File: src/rtl/cpu_types_pkg.sv
// Shared CPU types: machine word, front-end sequencer states and PC step.
package cpu_types_pkg;

    localparam int WORD_BITS = 32;

    typedef logic [WORD_BITS-1:0] word_t;

    // Front-end sequencing phases of the multicycle machine.
    typedef enum logic [1:0] {
        FETCH = 2'd0,
        EXEC  = 2'd1,
        MEM   = 2'd2,
        HALT  = 2'd3
    } fsm_state_t;

    // Sequential instruction stride in bytes.
    localparam word_t PC_STEP = 32'd4;

    // True when the decoded instruction needs a data-memory phase.
    function automatic logic needs_mem(input logic ren, input logic wen);
        return ren | wen;
    endfunction

endpackage

File: src/rtl/fetch_sequencer_pc_reg.sv
// Program counter with sequential increment and redirect mux.
// The PC only moves when an instruction retires (en high).
module pc_reg
    import cpu_types_pkg::*;
#(
    parameter logic [31:0] PC_INIT = 32'h0000_0000,
    parameter int          WORD_W  = 32
) (
    input  logic              CLK,
    input  logic              RST,
    input  logic              en,
    input  logic              redirect,
    input  logic [WORD_W-1:0] redirect_pc,
    output logic [WORD_W-1:0] pc,
    output logic [WORD_W-1:0] pc_plus4
);

    logic [WORD_W-1:0] pc_q;
    logic [WORD_W-1:0] pc_next;

    // Sequential successor wraps modulo 2^WORD_W; the link value reuses it.
    assign pc_plus4 = pc_q + WORD_W'(PC_STEP);

    // Target selection: redirect target is taken verbatim, low bits included.
    always_comb begin
        pc_next = pc_plus4;
        if (redirect) begin
            pc_next = redirect_pc;
        end
    end

    // PC register, loaded with the reset vector and advanced on retire.
    always_ff @(posedge CLK) begin
        if (RST) begin
            pc_q <= WORD_W'(PC_INIT);
        end else if (en) begin
            pc_q <= pc_next;
        end
    end

    assign pc = pc_q;

endmodule

File: src/rtl/fetch_sequencer.sv
// Multicycle front end: owns the PC, fetches and latches instructions for
// control_unit, sequences the data-memory phase and stops for good on halt.
module fetch_sequencer
    import cpu_types_pkg::*;
#(
    parameter logic [31:0] PC_INIT = 32'h0000_0000,
    parameter int          WORD_W  = 32
) (
    input  logic              CLK,
    input  logic              RST,
    input  logic              ihit,
    input  logic [WORD_W-1:0] iload,
    input  logic              dhit,
    input  logic              cu_dREN,
    input  logic              cu_dWEN,
    input  logic              cu_halt,
    input  logic              redirect,
    input  logic [WORD_W-1:0] redirect_pc,
    output logic              imemREN,
    output logic [WORD_W-1:0] imemaddr,
    output logic              dmemREN,
    output logic              dmemWEN,
    output logic [WORD_W-1:0] inst,
    output logic [WORD_W-1:0] pc,
    output logic [WORD_W-1:0] pc_plus4,
    output logic              commit,
    output logic              halted
);

    fsm_state_t        state;
    logic [WORD_W-1:0] inst_q;
    logic              halted_q;
    logic              exec_retire;
    logic              mem_retire;

    // A non-memory, non-halt instruction retires straight out of EXEC;
    // a load/store retires when its data hit returns.
    assign exec_retire = (state == EXEC) && !cu_halt && !needs_mem(cu_dREN, cu_dWEN);
    assign mem_retire  = (state == MEM) && dhit;

    // Memory requests and retire pulse, all forced low while reset is held
    // so that a hit coinciding with reset has no effect.
    always_comb begin
        imemREN = 1'b0;
        dmemREN = 1'b0;
        dmemWEN = 1'b0;
        commit  = 1'b0;
        if (!RST) begin
            case (state)
                FETCH: imemREN = 1'b1;
                MEM: begin
                    // An illegal read+write decode is treated as a write only.
                    dmemWEN = cu_dWEN;
                    dmemREN = cu_dREN & ~cu_dWEN;
                end
                default: begin
                    imemREN = 1'b0;
                end
            endcase
            commit = exec_retire | mem_retire;
        end
    end

    // Sequencer FSM plus instruction latch and sticky halt flag.
    // inst only moves on the fetch hit, keeping the decode stable in EXEC/MEM.
    always_ff @(posedge CLK) begin
        if (RST) begin
            state    <= FETCH;
            inst_q   <= '0;
            halted_q <= 1'b0;
        end else begin
            case (state)
                FETCH: begin
                    if (ihit) begin
                        inst_q <= iload;
                        state  <= EXEC;
                    end
                end
                EXEC: begin
                    if (cu_halt) begin
                        state    <= HALT;
                        halted_q <= 1'b1;
                    end else if (needs_mem(cu_dREN, cu_dWEN)) begin
                        state <= MEM;
                    end else begin
                        state <= FETCH;
                    end
                end
                MEM: begin
                    if (dhit) begin
                        state <= FETCH;
                    end
                end
                HALT: begin
                    state <= HALT;
                end
                default: begin
                    state <= FETCH;
                end
            endcase
        end
    end

    pc_reg #(
        .PC_INIT (PC_INIT),
        .WORD_W  (WORD_W)
    ) u_pc_reg (
        .CLK         (CLK),
        .RST         (RST),
        .en          (commit),
        .redirect    (redirect),
        .redirect_pc (redirect_pc),
        .pc          (pc),
        .pc_plus4    (pc_plus4)
    );

    assign imemaddr = pc;
    assign inst     = inst_q;
    assign halted   = halted_q;

endmodule

File: config.mk
export PLATFORM = ihp-sg13g2
export DESIGN_NAME = fetch_sequencer
export DESIGN_NICKNAME = d
export VERILOG_FILES = /design/src/rtl/cpu_types_pkg.sv /design/src/rtl/fetch_sequencer_pc_reg.sv /design/src/rtl/fetch_sequencer.sv
export SDC_FILE = /design/constraint.sdc
export NUM_CORES = 1
export LEC_CHECK = 0
export BUFFER_PORTS_ARGS = -buffer_cell sg13g2_buf_2
export CORE_MARGIN = 20
export CORE_UTILIZATION = 51
export CTS_CLUSTER_SIZE = 8
export DETAILED_ROUTE_END_ITERATION = 10
export PLACE_DENSITY_LB_ADDON = 0.15
export RECOVER_POWER = 100
export REMOVE_ABC_BUFFERS = 1
export SYNTH_ARGS = -nofsm -noshare
export SYNTH_HDL_FRONTEND = slang
export SYNTH_SLANG_ARGS = --single-unit
File: constraint.sdc
create_clock -name CLK -period 2.1 [get_ports CLK]
set_clock_uncertainty 0.15 [all_clocks]
set_input_delay 0.315 -clock CLK [delete_from_list [all_inputs] [get_ports CLK]]
set_output_delay 0.315 -clock CLK [all_outputs]
set_load 0.03 [all_outputs]
Word-level counts from Yosys, hierarchy flattened
Index checks and enable logic that the tools add are counted.

word-level totals
  register bits after elaboration = 67
  bits of input ports = 72
  output and inout bits = 133

cells by class
  bitwise operators = 4
  multiplexer cells = 13
  equality and inequality tests = 5
  reduce and logical (&&, ||, !) cells = 9
  $add $sub $neg = 1

operators with widths
  operator                                                               number
  32-bit by 3-bit adder with 32-bit output, second input constant        1
  32-bit two-way mux                                                     1
  2-bit two-way mux                                                      4
  2-bit case mux with 4 select lines                                     1
  1-bit two-way mux                                                      7
  2-bit AND reduction                                                    3
  2-bit equality test, second input constant                             2
  2-bit != test, second input constant                                   2
  1-bit logical AND                                                      3
  2-bit by 1-bit equality test with 1-bit output, second input constant  1
  1-bit logical NOT                                                      2
  2-bit logical NOT                                                      1
  1-bit bitwise OR                                                       2
  1-bit bitwise AND                                                      1
  1-bit NOT                                                              1

Logic depth before layout (Yosys ltp)
Gate-level depths: netlist of run 1.

  depth after elaboration = 5
  gate-level depth with buffers = 9

Modules after synthesis
From an unflattened synthesis of run 1, not the netlist that was laid out.

second synthesis, totals
  cell total of the unflattened synthesis = 521
  area, all modules = 8140.4 um2

by module, submodules not included
  module           times used  sequential area each (um2)  area an instance (um2)  cells each
  pc_reg           1           1567.6                      4606.0                  325
  fetch_sequencer  1           1714.6                      3534.4                  196

Worst setup path before layout of run 1
Ideal clock, no wire load.

  path type = reg-to-output
  start point = register u_pc_reg.pc_q[19] (netlist: u_pc_reg.pc[19])
  end point = output port pc_plus4[28]
  slack = 0.159 ns
  cell stages (with the launch flop) = 8
  arrival = 1.476 ns
  path through = dfrbpq_1 buf_16 nand4_1 buf_4 nor4_2 nand4_1 nor2_1 xor2_1

on the way
  longest elaborated chain between the ends = 1

RTL lines
  element                                   line                          source
  start, declared                           fetch_sequencer_pc_reg.sv:18  logic [WORD_W-1:0] pc_q;
  start signal, assigned                    fetch_sequencer_pc_reg.sv:35  pc_q <= WORD_W'(PC_INIT);
  start signal, assigned                    fetch_sequencer_pc_reg.sv:37  pc_q <= pc_next;
  32-bit by 3-bit adder with 32-bit output  fetch_sequencer_pc_reg.sv:22  assign pc_plus4 = pc_q + WORD_W'(PC_STEP);
  end, declared                             fetch_sequencer.sv:25         output logic [WORD_W-1:0] pc_plus4,

Every way passes these cells.

Worst setup path in the final report of run 1
  start point = register u_pc_reg.pc_q[4] (netlist: u_pc_reg.pc[4])
  end point = output port pc_plus4[30]

Same word-level chain as after synthesis.

==> metrics.md, run 1 <==
| Metric | Value |
|---|---|
| Outcome | `complete, but fails checks` |
| Failing checks | `fanout limit` |
| Post-Syn Area | `7970 sq um` |
| Switching power total | `0.000681 W` |
| CP arrival | `1610 ps` |
| Clk pwr share | `30.3%` |
| Row Count | `32` |
| DR iter-0 viols | `271` |
| TritonRoute pass-1 iters | `4` |
| Die Height | `165 um` |
| Seq pwr share | `56.7%` |
| Placer congestion estimate | `0.570` |
| Fmax | `482 MHz` |
| Max Slew Vio Count | `0` |
| Critical path peak fanout | `8` |
| Area share of the largest cell type after synthesis | `41.2%` |
| CTS H-Tree Depth | `4` |
| Total CTS buffers | `17` |
| Post-DR wirelength/cell | `25.1 um` |
| Antenna violations before repair | `0` |
| Total track usage | `10.3%` |
| RSZ-0062 raised after global routing | `yes` |
| Layout fillers | `777` |
| Hpwl dp | `17300 um` |
| Dpl cells | `794` |
| Top FF cell, synth | `dfrbpq_1` |
| Die width | `165 um` |
| Req. time, crit path | `1630 ps` |
| Final core utilization | `71.9%` |
| Final WS setup | `26.4 ps` |
| Clk root buf | `buf_4` |
| Antenna fix cells | `0` |
| PD cells | `298 nW/um^2` |
| Metal2 usage | `26.9%` |
| Metal4 Track Usage GR | `0.0338%` |
| Crit-path most repeated cell | `buf_2` |
| GRT Max-Usage Layer | `Metal2` |
| Fin crit share | `98.7%` |
| Critical-path cell list | `nand4_1 > buf_4 > nor4_2 > buf_2 > nand4_1 > buf_2 > xnor2_1 > buf_2` |
| Largest net degree at the start of global routing | `17` |
| Tapcells | `0` |
| Top-count cell post-synth | `nand2_1` |
| Share of cells above drive strength 1 | `17.9%` |
| Max-slew headroom | `88.3%` |
| Tot Pwr | `0.00323 W` |
| Vias in the first global route | `4709` |
| Port Buf Inserts | `204` |
| GR Util Metal3 | `15.6%` |
| Final Hold Violating Endpoints | `0` |
| Synth warnings | `1` |
| FF+latch count, synth | `67` |
| Biggest area consumer among synthesized cells | `dfrbpq_1` |
| Cell Count, Final, Fillers Out | `873` |
| Critical path's slowest cell | `dfrbpq_2` |
| Reg clk slew, reported paths | `30 ps` |
| Slew at the pin closest to its max-slew limit | `294 ps` |
| Total global routing overflow | `0` |
| DP Worst Slack | `103 ps` |
| Seq/Total Area, Yosys | `41.2%` |
| CP max stage delay | `230 ps` |
| Nets | `934` |
| Final instance area | `10800 sq um` |
| DR vias | `4747` |
| Placement Cell Area | `9880 sq um` |
| Area contributors post-synth | `dfrbpq_1, nand2_1, a21oi_1` |
| Avg Cell Area, Syn | `14.4 sq um` |
| Die ar. | `27200 sq um` |
| Global-route wire length before repair | `31700 um` |
| Max-fanout violation count | `1` |
| WL final | `21900 um` |
| Synth top cells by count | `nand2_1, dfrbpq_1, buf_1` |
| Critical path capture point type | `primary output` |
| Hold Crit Class | `in -> reg` |
| Type of origin of the critical path | `register` |
| Comb power frac | `13.0%` |
| Yosys cell types | `34` |
| Max-cap check violation count | `0` |
| Post-route ant nets | `0` |
| Core region area | `15100 sq um` |
| Drt drc | `0` |
| Max VDD drop | `0.00713 V` |
| CP Class | `reg -> out` |
| Clk sinks | `67` |
| Pint | `0.00255 W` |
| Fin crit period | `2070 ps` |
| Sw Ratio | `21.1%` |
| Area Growth Syn to Fin | `36.1%` |
| Starting density of the core | `52.8%` |
| Worst skew pair latency | `330 ps` |
| Vias/cell | `5.44` |
| Setup violators final | `0` |
| Io pins | `205` |
| CTS tree | `built` |
| CTS Buffer Depth | `2` |
| Cells after Synth | `553` |
| Leak Pwr | `325 nW` |
path summary, 6_finish.rpt:
path / to / slack (ps) / startpoint / depth (start not counted)
worst max register to register: u_pc_reg.pc[27] / 480 / u_pc_reg.pc[17] / 8
worst max-delay path: pc_plus4[30] / 30 / u_pc_reg.pc[4] / 8
worst min register to register: halted / 140 / halted / 2
worst min-delay path: inst[12] / 20 / iload[12] / 3
per-stage QoR:
step | hold WS (ps) | TNS, ps
2_1_floorplan | 200 | -926
3_3_place_gp | 127 | 0
3_5_place_dp | 138 | 0
4_1_cts | 0.231 | 0
5_1_grt | 0.0242 | -137
6_report | 17.1 | 0
power groups by stage:
| stage | Sequential [W] | Combinational, W | Clock, W |
|---|---|---|---|
| after floorplan | 0.00192 | 0.000132 | 0 |
| after global placement | 0.00185 | 0.000396 | 0 |
| after detailed placement | 0.00185 | 0.000403 | 0 |
| after CTS | 0.00183 | 0.000423 | 0.00100 |
| after global routing | 0.00184 | 0.000456 | 0.00105 |
| final | 0.00183 | 0.000421 | 0.000978 |
area by class of cell:
type,instances,area [sq um],share of cell area [%]
flip-flops and latches,67,3300,30.4
tie cells,67,486,4.48
inverters,11,59.9,0.552
repair buffers,312,2720,25.0
multi-input cells,386,3820,35.2
clock inverters,13,70.8,0.652
clock buffers,17,392,3.61
cells in the final DEF, fill, tap and decap left out, drive strengths merged, types with 8 or more instances in the layout:
| cell type | synthesis | layout |
|---|---|---|
| a21o | 8 | 8 |
| a21oi | 66 | 66 |
| a22oi | 14 | 14 |
| and2 | 15 | 15 |
| and3 | 9 | 9 |
| buf | 88 | 304 |
| dfrbpq | 67 | 67 |
| dlygate4sd3 | 0 | 25 |
| inv | 11 | 24 |
| mux2 | 8 | 8 |
| nand2 | 88 | 88 |
| nand2b | 11 | 11 |
| nand3 | 18 | 18 |
| nand4 | 12 | 12 |
| nor2 | 24 | 24 |
| nor2b | 8 | 8 |
| nor3 | 12 | 12 |
| nor4 | 12 | 12 |
| o21ai | 33 | 33 |
| tiehi | 1 | 67 |
| xnor2 | 22 | 22 |
logic make-up (layout without fill, tap and decap cells):
family	count (synthesis)	count (layout)	share of synthesized area, %
other cells	1	67	0.0911
xor+xnor	29	29	5.28
buf+inv	99	353	11.5
flops	67	67	41.2
mux	8	8	1.82
compound gates	122	122	14.7
simple gates	227	227	25.4
metal layers:
metal	up-vias	wire length [um]
Metal5	-	22
Metal4	4	793
Metal3	140	9230
Metal2	2147	11900
Metal1	2456	-
worst max-delay path: cells and delay by family (launching register included):
| family | cells | cell delay [ps] |
|---|---|---|
| buffers and inverters | 4 | 520 |
| AND/OR/NAND/NOR | 3 | 430 |
| flip-flops | 1 | 230 |
| XOR/XNOR | 1 | 90 |
repair_timing:
item / in CTS / in global routing
endpoints found under the setup margin: 14 / 16
cloned: 0 / 0
setup buffers: 10 / 14
hold buffers: 17 / 8
gates resized for setup: 11 / 14
hold endpoints to repair: 17 / 8
pin swaps: 11 / 7
(Power assumes the default switching activity.)
==> run 2, diff against run 1 <==
--- a/config.mk
+++ b/config.mk
@@ -10,6 +10,7 @@
 export CORE_UTILIZATION = 51
 export CTS_CLUSTER_SIZE = 8
 export DETAILED_ROUTE_END_ITERATION = 10
+export HOLD_SLACK_MARGIN = 0.12
 export PLACE_DENSITY_LB_ADDON = 0.15
 export RECOVER_POWER = 100
 export REMOVE_ABC_BUFFERS = 1
==> run 2 against run 1 <==
Effect of this change:
- the flow still finishes with violations (fanout limit)
- via count rose by 2.3%
- final cell count rose by 3.9%
- routed wire length rose by 3.0%
- clock power barely moved
- die area did not move
- utilization rose by 4.2 points
- sequential share of layout area fell by 1.7 points
- combinational power rose by 11%
- critical endpoint is now pc_plus4[29]
- largest cell class unchanged
==> metrics.md, run 2 (same netlist as run 1, synthesis figures left out) <==
| Metric | Value |
|---|---|
| Req. time, crit path | `1630 ps (about the same)` |
| Io pins | `205 (unchanged)` |
| Total track usage | `10.8% (was 10.3%)` |
| DR iter-0 viols | `288 (was 271)` |
| Slew at the pin closest to its max-slew limit | `280 ps (was 294 ps)` |
| Wl on Metal2 | `12300 um (was 11900 um)` |
| Clk sinks | `67 (unchanged)` |
| Failing checks | `fanout limit (unchanged)` |
| DR vias | `4856 (was 4747)` |
| CTS H-Tree Depth | `4 (unchanged)` |
| Die Height | `165 um (unchanged)` |
| Most common cell after layout, fill and taps aside | `buf_2 (was buf_1)` |
| CP arrival | `1570 ps (was 1610 ps)` |
| RSZ-0062 raised after global routing | `yes (unchanged)` |
| Min-delay src | `redirect_pc[27] (was iload[12])` |
| Reg-to-reg endpoint | `u_pc_reg.pc[27] (unchanged)` |
| Tapcells | `0 (unchanged)` |
| Total CTS buffers | `17 (unchanged)` |
| Drt drc | `0 (unchanged)` |
| Most frequent cells in the layout | `buf_2, buf_1, nand2_1, tiehi, a21oi_1 (was buf_1, buf_2, nand2_1, tiehi, a21oi_1)` |
| Max-slew headroom | `88.8% (was 88.3%)` |
| Max VDD drop | `0.00688 V (was 0.00713 V)` |
| Dpl cells | `794 (unchanged)` |
| Cell Count, Final, Fillers Out | `907 (was 873)` |
| Global-route wire length before repair | `33200 um (was 31700 um)` |
| Fmax | `492 MHz (was 482 MHz)` |
| Starting density of the core | `52.8% (unchanged)` |
| Metal3 routed WL | `9310 um (was 9230 um)` |
| PD cells | `286 nW/um^2 (was 298 nW/um^2)` |
| Metal4 WL | `995 um (was 793 um)` |
| Hpwl dp | `17300 um (unchanged)` |
| Setup violators final | `0 (unchanged)` |
| Max-cap check violation count | `0 (unchanged)` |
| Final core utilization | `76.1% (was 71.9%)` |
| CTS Buffer Depth | `2 (unchanged)` |
| Row Count | `32 (unchanged)` |
| Max-fanout violation count | `1 (unchanged)` |
| Area of the multi-input gates | `3820 sq um (about the same)` |
| Hold path cells | `4 (was 3)` |
| Share of cells above drive strength 1 | `25.1% (was 17.9%)` |
| Post-DR wirelength/cell | `24.9 um (was 25.1 um)` |
| Port Buf Inserts | `204 (unchanged)` |
| Antenna fix cells | `0 (unchanged)` |
| Outcome | `complete, but fails checks (unchanged)` |
| Total global routing overflow | `0 (unchanged)` |
| Worst hold endpoint | `u_pc_reg.pc[27] (was inst[12])` |
| Area Growth Syn to Fin | `44.1% (was 36.1%)` |
| Final Hold Violating Endpoints | `0 (unchanged)` |
| Post-route ant nets | `0 (unchanged)` |
| Vias in the first global route | `4845 (was 4709)` |
| Type of origin of the critical path | `register (unchanged)` |
| Vias/cell | `5.35 (was 5.44)` |
| Clk root buf | `buf_4 (unchanged)` |
| Reg-to-reg slack, setup | `470 ps (was 480 ps)` |
| CP Class | `reg -> out (unchanged)` |
| CTS tree | `built (unchanged)` |
| WL final | `22600 um (was 21900 um)` |
| Worst R2R Path Depth | `9 (was 8)` |
| Critical path capture point type | `primary output (unchanged)` |
| Antenna violations before repair | `0 (unchanged)` |
| Max Slew Vio Count | `0 (unchanged)` |
| Fin crit period | `2030 ps (was 2070 ps)` |
| Leak Pwr | `311 nW (was 325 nW)` |
| Reg-to-reg startpoint | `u_pc_reg.pc[20] (was u_pc_reg.pc[17])` |
| Register Area | `3300 sq um (unchanged)` |
| Critical path peak fanout | `8 (unchanged)` |
| Nets | `968 (was 934)` |
| Layout fillers | `674 (was 777)` |
| Tot Pwr | `0.00328 W (was 0.00323 W)` |
| Hold Crit Class | `in -> reg (unchanged)` |
| TritonRoute pass-1 iters | `5 (was 4)` |
| Die ar. | `27200 sq um (unchanged)` |
| Largest net degree at the start of global routing | `17 (unchanged)` |
| Reg clk slew, reported paths | `30 ps (about the same)` |
| Die width | `165 um (unchanged)` |
| Fin crit share | `96.7% (was 98.7%)` |
| Placer congestion estimate | `0.570 (unchanged)` |
| Core region area | `15100 sq um (unchanged)` |
| Worst skew pair latency | `330 ps (about the same)` |
[run 2: critical path, cell delays in order (launching register included)]
cell	delay (ps)
dfrbpq_2	230
nand4_1	130
buf_4	120
nor4_2	170
buf_2	170
and4_1	200
xnor2_1	110
buf_2	130
[run 2: final cells by class]
class,instances,area share [%]
Clock buffer,17,3.41
Multi-Input combinational cell,386,33.3
Tie cell,67,4.23
Sequential cell,67,28.7
Timing Repair Buffer,346,29.2
Clock inverter,13,0.616
Inverter,11,0.521
[run 2: how the worst max path moves through the flow]
stage / start / endpoint
floorplan: u_pc_reg.pc[2] / pc_plus4[31]
global placement: u_pc_reg.pc[4] / pc_plus4[25]
detailed placement: u_pc_reg.pc[4] / pc_plus4[25]
CTS: u_pc_reg.pc[14] / pc_plus4[21]
global route: u_pc_reg.pc[20] / pc_plus4[25]
finish: u_pc_reg.pc[4] / pc_plus4[29]
[run 2: metal layers]
layer | track usage [%] | up-vias | part of all wire [%]
Metal5 | 0 | - | 0.080
Metal1 | - | 2529 | -
Metal4 | 0.0338 | 2 | 4.4
Metal2 | 28.7 | 2164 | 54
Metal3 | 15.9 | 161 | 41
[run 2: power breakdown]
part           switching (W)  total [W]  internal [W]
combinational       0.000272   0.000467      0.000195
clock               0.000386   0.000978      0.000592
sequential         0.0000302    0.00184       0.00181
total               0.000688    0.00328       0.00259
[run 2: repair_timing]
item	in CTS	in global routing
endpoints found under the hold margin	55	0
resized for setup	11	14
pin swaps	11	9
hold buffers	54	0
setup buffers	10	19
setup endpoints to repair	14	17
[run 2: metrics by stage]
stage / hold slack [ps] / cell area (sq um) / TNS, ps / setup WS [ps]
after floorplan: 200 / 7590 / -926 / -168
after global placement: 127 / 9880 / 0 / 184
after detailed placement: 138 / 9880 / 0 / 103
after CTS: 122 / 11300 / 0 / 12.3
after global routing: 128 / 11500 / -89.4 / -24.8
final: 135 / 11500 / 0 / 68.6
==> run 3, diff against run 2 <==
--- a/config.mk
+++ b/config.mk
@@ -7,7 +7,7 @@
 export LEC_CHECK = 0
 export BUFFER_PORTS_ARGS = -buffer_cell sg13g2_buf_2
 export CORE_MARGIN = 20
-export CORE_UTILIZATION = 51
+export CORE_UTILIZATION = 40
 export CTS_CLUSTER_SIZE = 8
 export DETAILED_ROUTE_END_ITERATION = 10
 export HOLD_SLACK_MARGIN = 0.12
@@ -16,4 +16,5 @@
 export REMOVE_ABC_BUFFERS = 1
 export SYNTH_ARGS = -nofsm -noshare
 export SYNTH_HDL_FRONTEND = slang
+export SYNTH_HIERARCHICAL = 1
 export SYNTH_SLANG_ARGS = --single-unit
==> run 3 against run 2 <==
Effect of this change:
- the run still ends with fanout limit unresolved
- setup slack better by 12 ps
- maximum frequency is 0.59% higher
- clock power grew 67%
- largest power group unchanged
- highest routed layer is now Metal4
==> metrics.md, run 3 <==
| Metric | Value |
|---|---|
| Outcome | `complete, but fails checks (unchanged)` |
| Failing checks | `fanout limit (unchanged)` |
| Fin crit share | `96.2% (was 96.7%)` |
| Max VDD drop | `0.00600 V (was 0.00688 V)` |
| Seq/Total Area, Yosys | `40.3% (was 41.2%)` |
| Req. time, crit path | `2110 ps (was 1630 ps)` |
| WL final | `21900 um (was 22600 um)` |
| Most common cell after layout, fill and taps aside | `buf_1 (was buf_2)` |
| Fmax | `495 MHz (was 492 MHz)` |
| Type of origin of the critical path | `register (unchanged)` |
| Die ar. | `33400 sq um (was 27200 sq um)` |
| Avg Cell Area, Syn | `15.6 sq um (was 14.4 sq um)` |
| Clk root buf | `buf_8 (was buf_4)` |
| Worst hold slack | `131 ps (was 135 ps)` |
| DP Worst Slack | `153 ps (was 103 ps)` |
| Nets | `929 (was 968)` |
| Critical path peak fanout | `7 (was 8)` |
| Antenna violations before repair | `0 (unchanged)` |
| Total CTS buffers | `17 (unchanged)` |
| Post-synthesis xor/xnor area fraction | `5.17% (was 5.28%)` |
| Antenna fix cells | `0 (unchanged)` |
| Cells after Synth | `521 (was 553)` |
| Clk sinks | `67 (unchanged)` |
| Core region area | `19900 sq um (was 15100 sq um)` |
| Post-synthesis compound-gate area fraction | `9.73% (was 14.7%)` |
| Layout fillers | `1162 (was 674)` |
| Vias/cell | `5.18 (was 5.35)` |
| Final core utilization | `58.6% (was 76.1%)` |
| Row Count | `37 (was 32)` |
| Min-delay src | `redirect_pc[15] (was redirect_pc[27])` |
| Placer congestion estimate | `0.576 (was 0.570)` |
| Area Growth Syn to Fin | `43.0% (was 44.1%)` |
| Max-cap check violation count | `0 (unchanged)` |
| Drt drc | `0 (unchanged)` |
| Die width | `183 um (was 165 um)` |
| Total track usage | `8.53% (was 10.8%)` |
| Fin crit period | `2020 ps (was 2030 ps)` |
| Setup violators final | `0 (unchanged)` |
| Final TNS setup | `0 ps (unchanged)` |
| Wl on Metal2 | `11600 um (was 12300 um)` |
| Tapcells | `0 (unchanged)` |
| Hpwl dp | `17300 um (about the same)` |
| Synth warnings | `4 (was 1)` |
| Simple-gate share of the synthesized area | `25.2% (was 25.4%)` |
| TritonRoute pass-1 iters | `4 (was 5)` |
| Slew at the pin closest to its max-slew limit | `241 ps (was 280 ps)` |
| Reg-to-reg endpoint | `u_pc_reg/pc[28] (was u_pc_reg.pc[27])` |
| Largest net degree at the start of global routing | `17 (unchanged)` |
| DR vias | `4493 (was 4856)` |
| Reg-to-reg startpoint | `u_pc_reg/pc[17] (was u_pc_reg.pc[20])` |
| Top FF cell, synth | `dfrbpq_1 (unchanged)` |
| Post-route ant nets | `0 (unchanged)` |
| Metal3 routed WL | `9880 um (was 9310 um)` |
| CP arrival | `2030 ps (was 1570 ps)` |
| Worst skew pair latency | `290 ps (was 330 ps)` |
| Worst hold endpoint | `u_pc_reg/pc[15] (was u_pc_reg.pc[27])` |
| Die Height | `183 um (was 165 um)` |
| Hold path cells | `3 (was 4)` |
| DR iter-0 viols | `185 (was 288)` |
| Post-Syn Area | `8140 sq um (was 7970 sq um)` |
| Area share of the largest cell type after synthesis | `40.3% (was 41.2%)` |
| Most frequent cells in the layout | `buf_1, buf_2, nor2b_1, tiehi, dfrbpq_1 (was buf_2, buf_1, nand2_1, tiehi, a21oi_1)` |
| CTS tree | `built (unchanged)` |
| FF+latch count, synth | `67 (unchanged)` |
| Biggest area consumer among synthesized cells | `dfrbpq_1 (unchanged)` |
| Critical path capture point type | `register (was primary output)` |
| Port Buf Inserts | `204 (unchanged)` |
| CTS Buffer Depth | `2 (unchanged)` |
| Reg clk slew, reported paths | `30 ps (about the same)` |
| Post-DR wirelength/cell | `25.2 um (was 24.9 um)` |
| CTS H-Tree Depth | `4 (unchanged)` |
| Main combinational cell family by area after synthesis | `simple AND/OR/NAND/NOR gates (unchanged)` |
| Share of cells above drive strength 1 | `16.2% (was 25.1%)` |
| Final Hold Violating Endpoints | `0 (unchanged)` |
| Io pins | `205 (unchanged)` |
| Tot Pwr | `0.00390 W (was 0.00328 W)` |
| Max-slew headroom | `90.4% (was 88.8%)` |
| Area contributors post-synth | `dfrbpq_1, mux2_1, nor2b_1 (was dfrbpq_1, nand2_1, a21oi_1)` |
| Reg-to-reg slack, setup | `80 ps (was 470 ps)` |
| Total global routing overflow | `0 (unchanged)` |
| Final WS setup | `80.6 ps (was 68.6 ps)` |
| Metal4 WL | `451 um (was 995 um)` |
| CP Class | `reg -> reg (was reg -> out)` |
| Leak Pwr | `577 nW (was 311 nW)` |
| Max Slew Vio Count | `0 (unchanged)` |
| Hold Crit Class | `in -> reg (unchanged)` |
| Synth top cells by count | `dfrbpq_1, nor2b_1, buf_1 (was nand2_1, dfrbpq_1, buf_1)` |
| Max-fanout violation count | `1 (unchanged)` |
| Yosys cell types | `37 (was 34)` |
| PD cells | `335 nW/um^2 (was 286 nW/um^2)` |
| Global-route wire length before repair | `32400 um (was 33200 um)` |
| Worst R2R Path Depth | `15 (was 9)` |
| Starting density of the core | `41.0% (was 52.8%)` |
| Vias in the first global route | `4646 (was 4845)` |
| Post-synthesis mux area share | `10.5% (was 1.82%)` |
| Uppermost layer routed | `Metal4 (was Metal5)` |
==> run 3: changes by cell type after synthesis, moves of 7 or more <==
cell | previous run | this run
nand2b_1 | 11 | 31
o21ai_1 | 33 | 19
nor2b_1 | 8 | 67
mux2_1 | 8 | 45
a21oi_1 | 65 | 30
a22oi_1 | 14 | 21
nand2_1 | 86 | 24
nand3_1 | 18 | 11
and2_1 | 15 | 7
==> run 3: kinds of logic (layout without fill, tap and decap cells) <==
family,count (synthesis),after routing
buffers and inverters,79,361
and+or+nand+nor,218,218
muxes,47,47
DFF,67,67
other,2,67
AOI/OAI and AO/OA,79,79
xor gates and xnor gates,29,29
==> run 3: repair_timing <==
| item | 4_1_cts | 5_1_grt |
|---|---|---|
| hold buffers | 33 | 0 |
| setup endpoints to repair | 19 | 28 |
| hold endpoints to repair | 33 | 0 |
| setup buffers | 9 | 14 |
| resized for setup | 5 | 18 |
| pin swaps | 6 | 6 |
| cloned | 0 | 0 |
==> run 3: worst max path at each step <==
stage	start	to	slack, ps
6_report	u_pc_reg/pc[17]	u_pc_reg/pc[28]	80
5_1_grt	u_pc_reg/pc[17]	u_pc_reg/pc[28]	-30
4_1_cts	u_pc_reg/pc[16]	pc_plus4[20]	10
3_5_place_dp	u_pc_reg/pc[5]	pc_plus4[14]	150
3_3_place_gp	u_pc_reg/pc[4]	pc_plus4[13]	220
2_1_floorplan	cu_halt	u_pc_reg/pc[17]	-740
==> run 3: where the power goes <==
| group | internal [W] | switching [W] |
|---|---|---|
| clock network | 0.00116 | 0.000477 |
| registers | 0.00181 | 0.0000288 |
| logic | 0.000207 | 0.000225 |
| total | 0.00317 | 0.000731 |
==> run 3: final cells by class <==
class	instances	area, sq um	area share (%)
clock inverter	13	70.8	0.608
sequential	67	3290	28.3
timing repair buffer	322	2820	24.2
tie	67	486	4.18
clock buffer	17	749	6.44
multi-input combinational	373	4170	35.8
inverter	9	49.0	0.421
==> run 3: critical path: stages, from the launching register on <==
cell	delay [ps]
dfrbpq_1	250
nand3_1	180
buf_1	110
nor4_2	130
buf_2	140
nand4_1	160
buf_1	110
buf_1	60
buf_1	60
buf_1	70
buf_1	80
buf_1	70
buf_1	60
buf_1	70
mux2_1	120
a21oi_1	60
==> run 3: per-stage QoR <==
stage | cell area (sq um) | cells
after floorplan | 7940 | 516
after global placement | 10200 | 782
after detailed placement | 10200 | 782
after CTS | 11700 | 854
after global routing | 11600 | 868
final | 11600 | 868
==> run 3: per-layer routing <==
| metal | vias to the layer above | global-route usage, % |
|---|---|---|
| Metal1 | 2412 | - |
| Metal3 | 75 | 13.6 |
| Metal2 | 2006 | 21.4 |
| Metal4 | 0 | 0 |
| Metal5 | - | 0 |
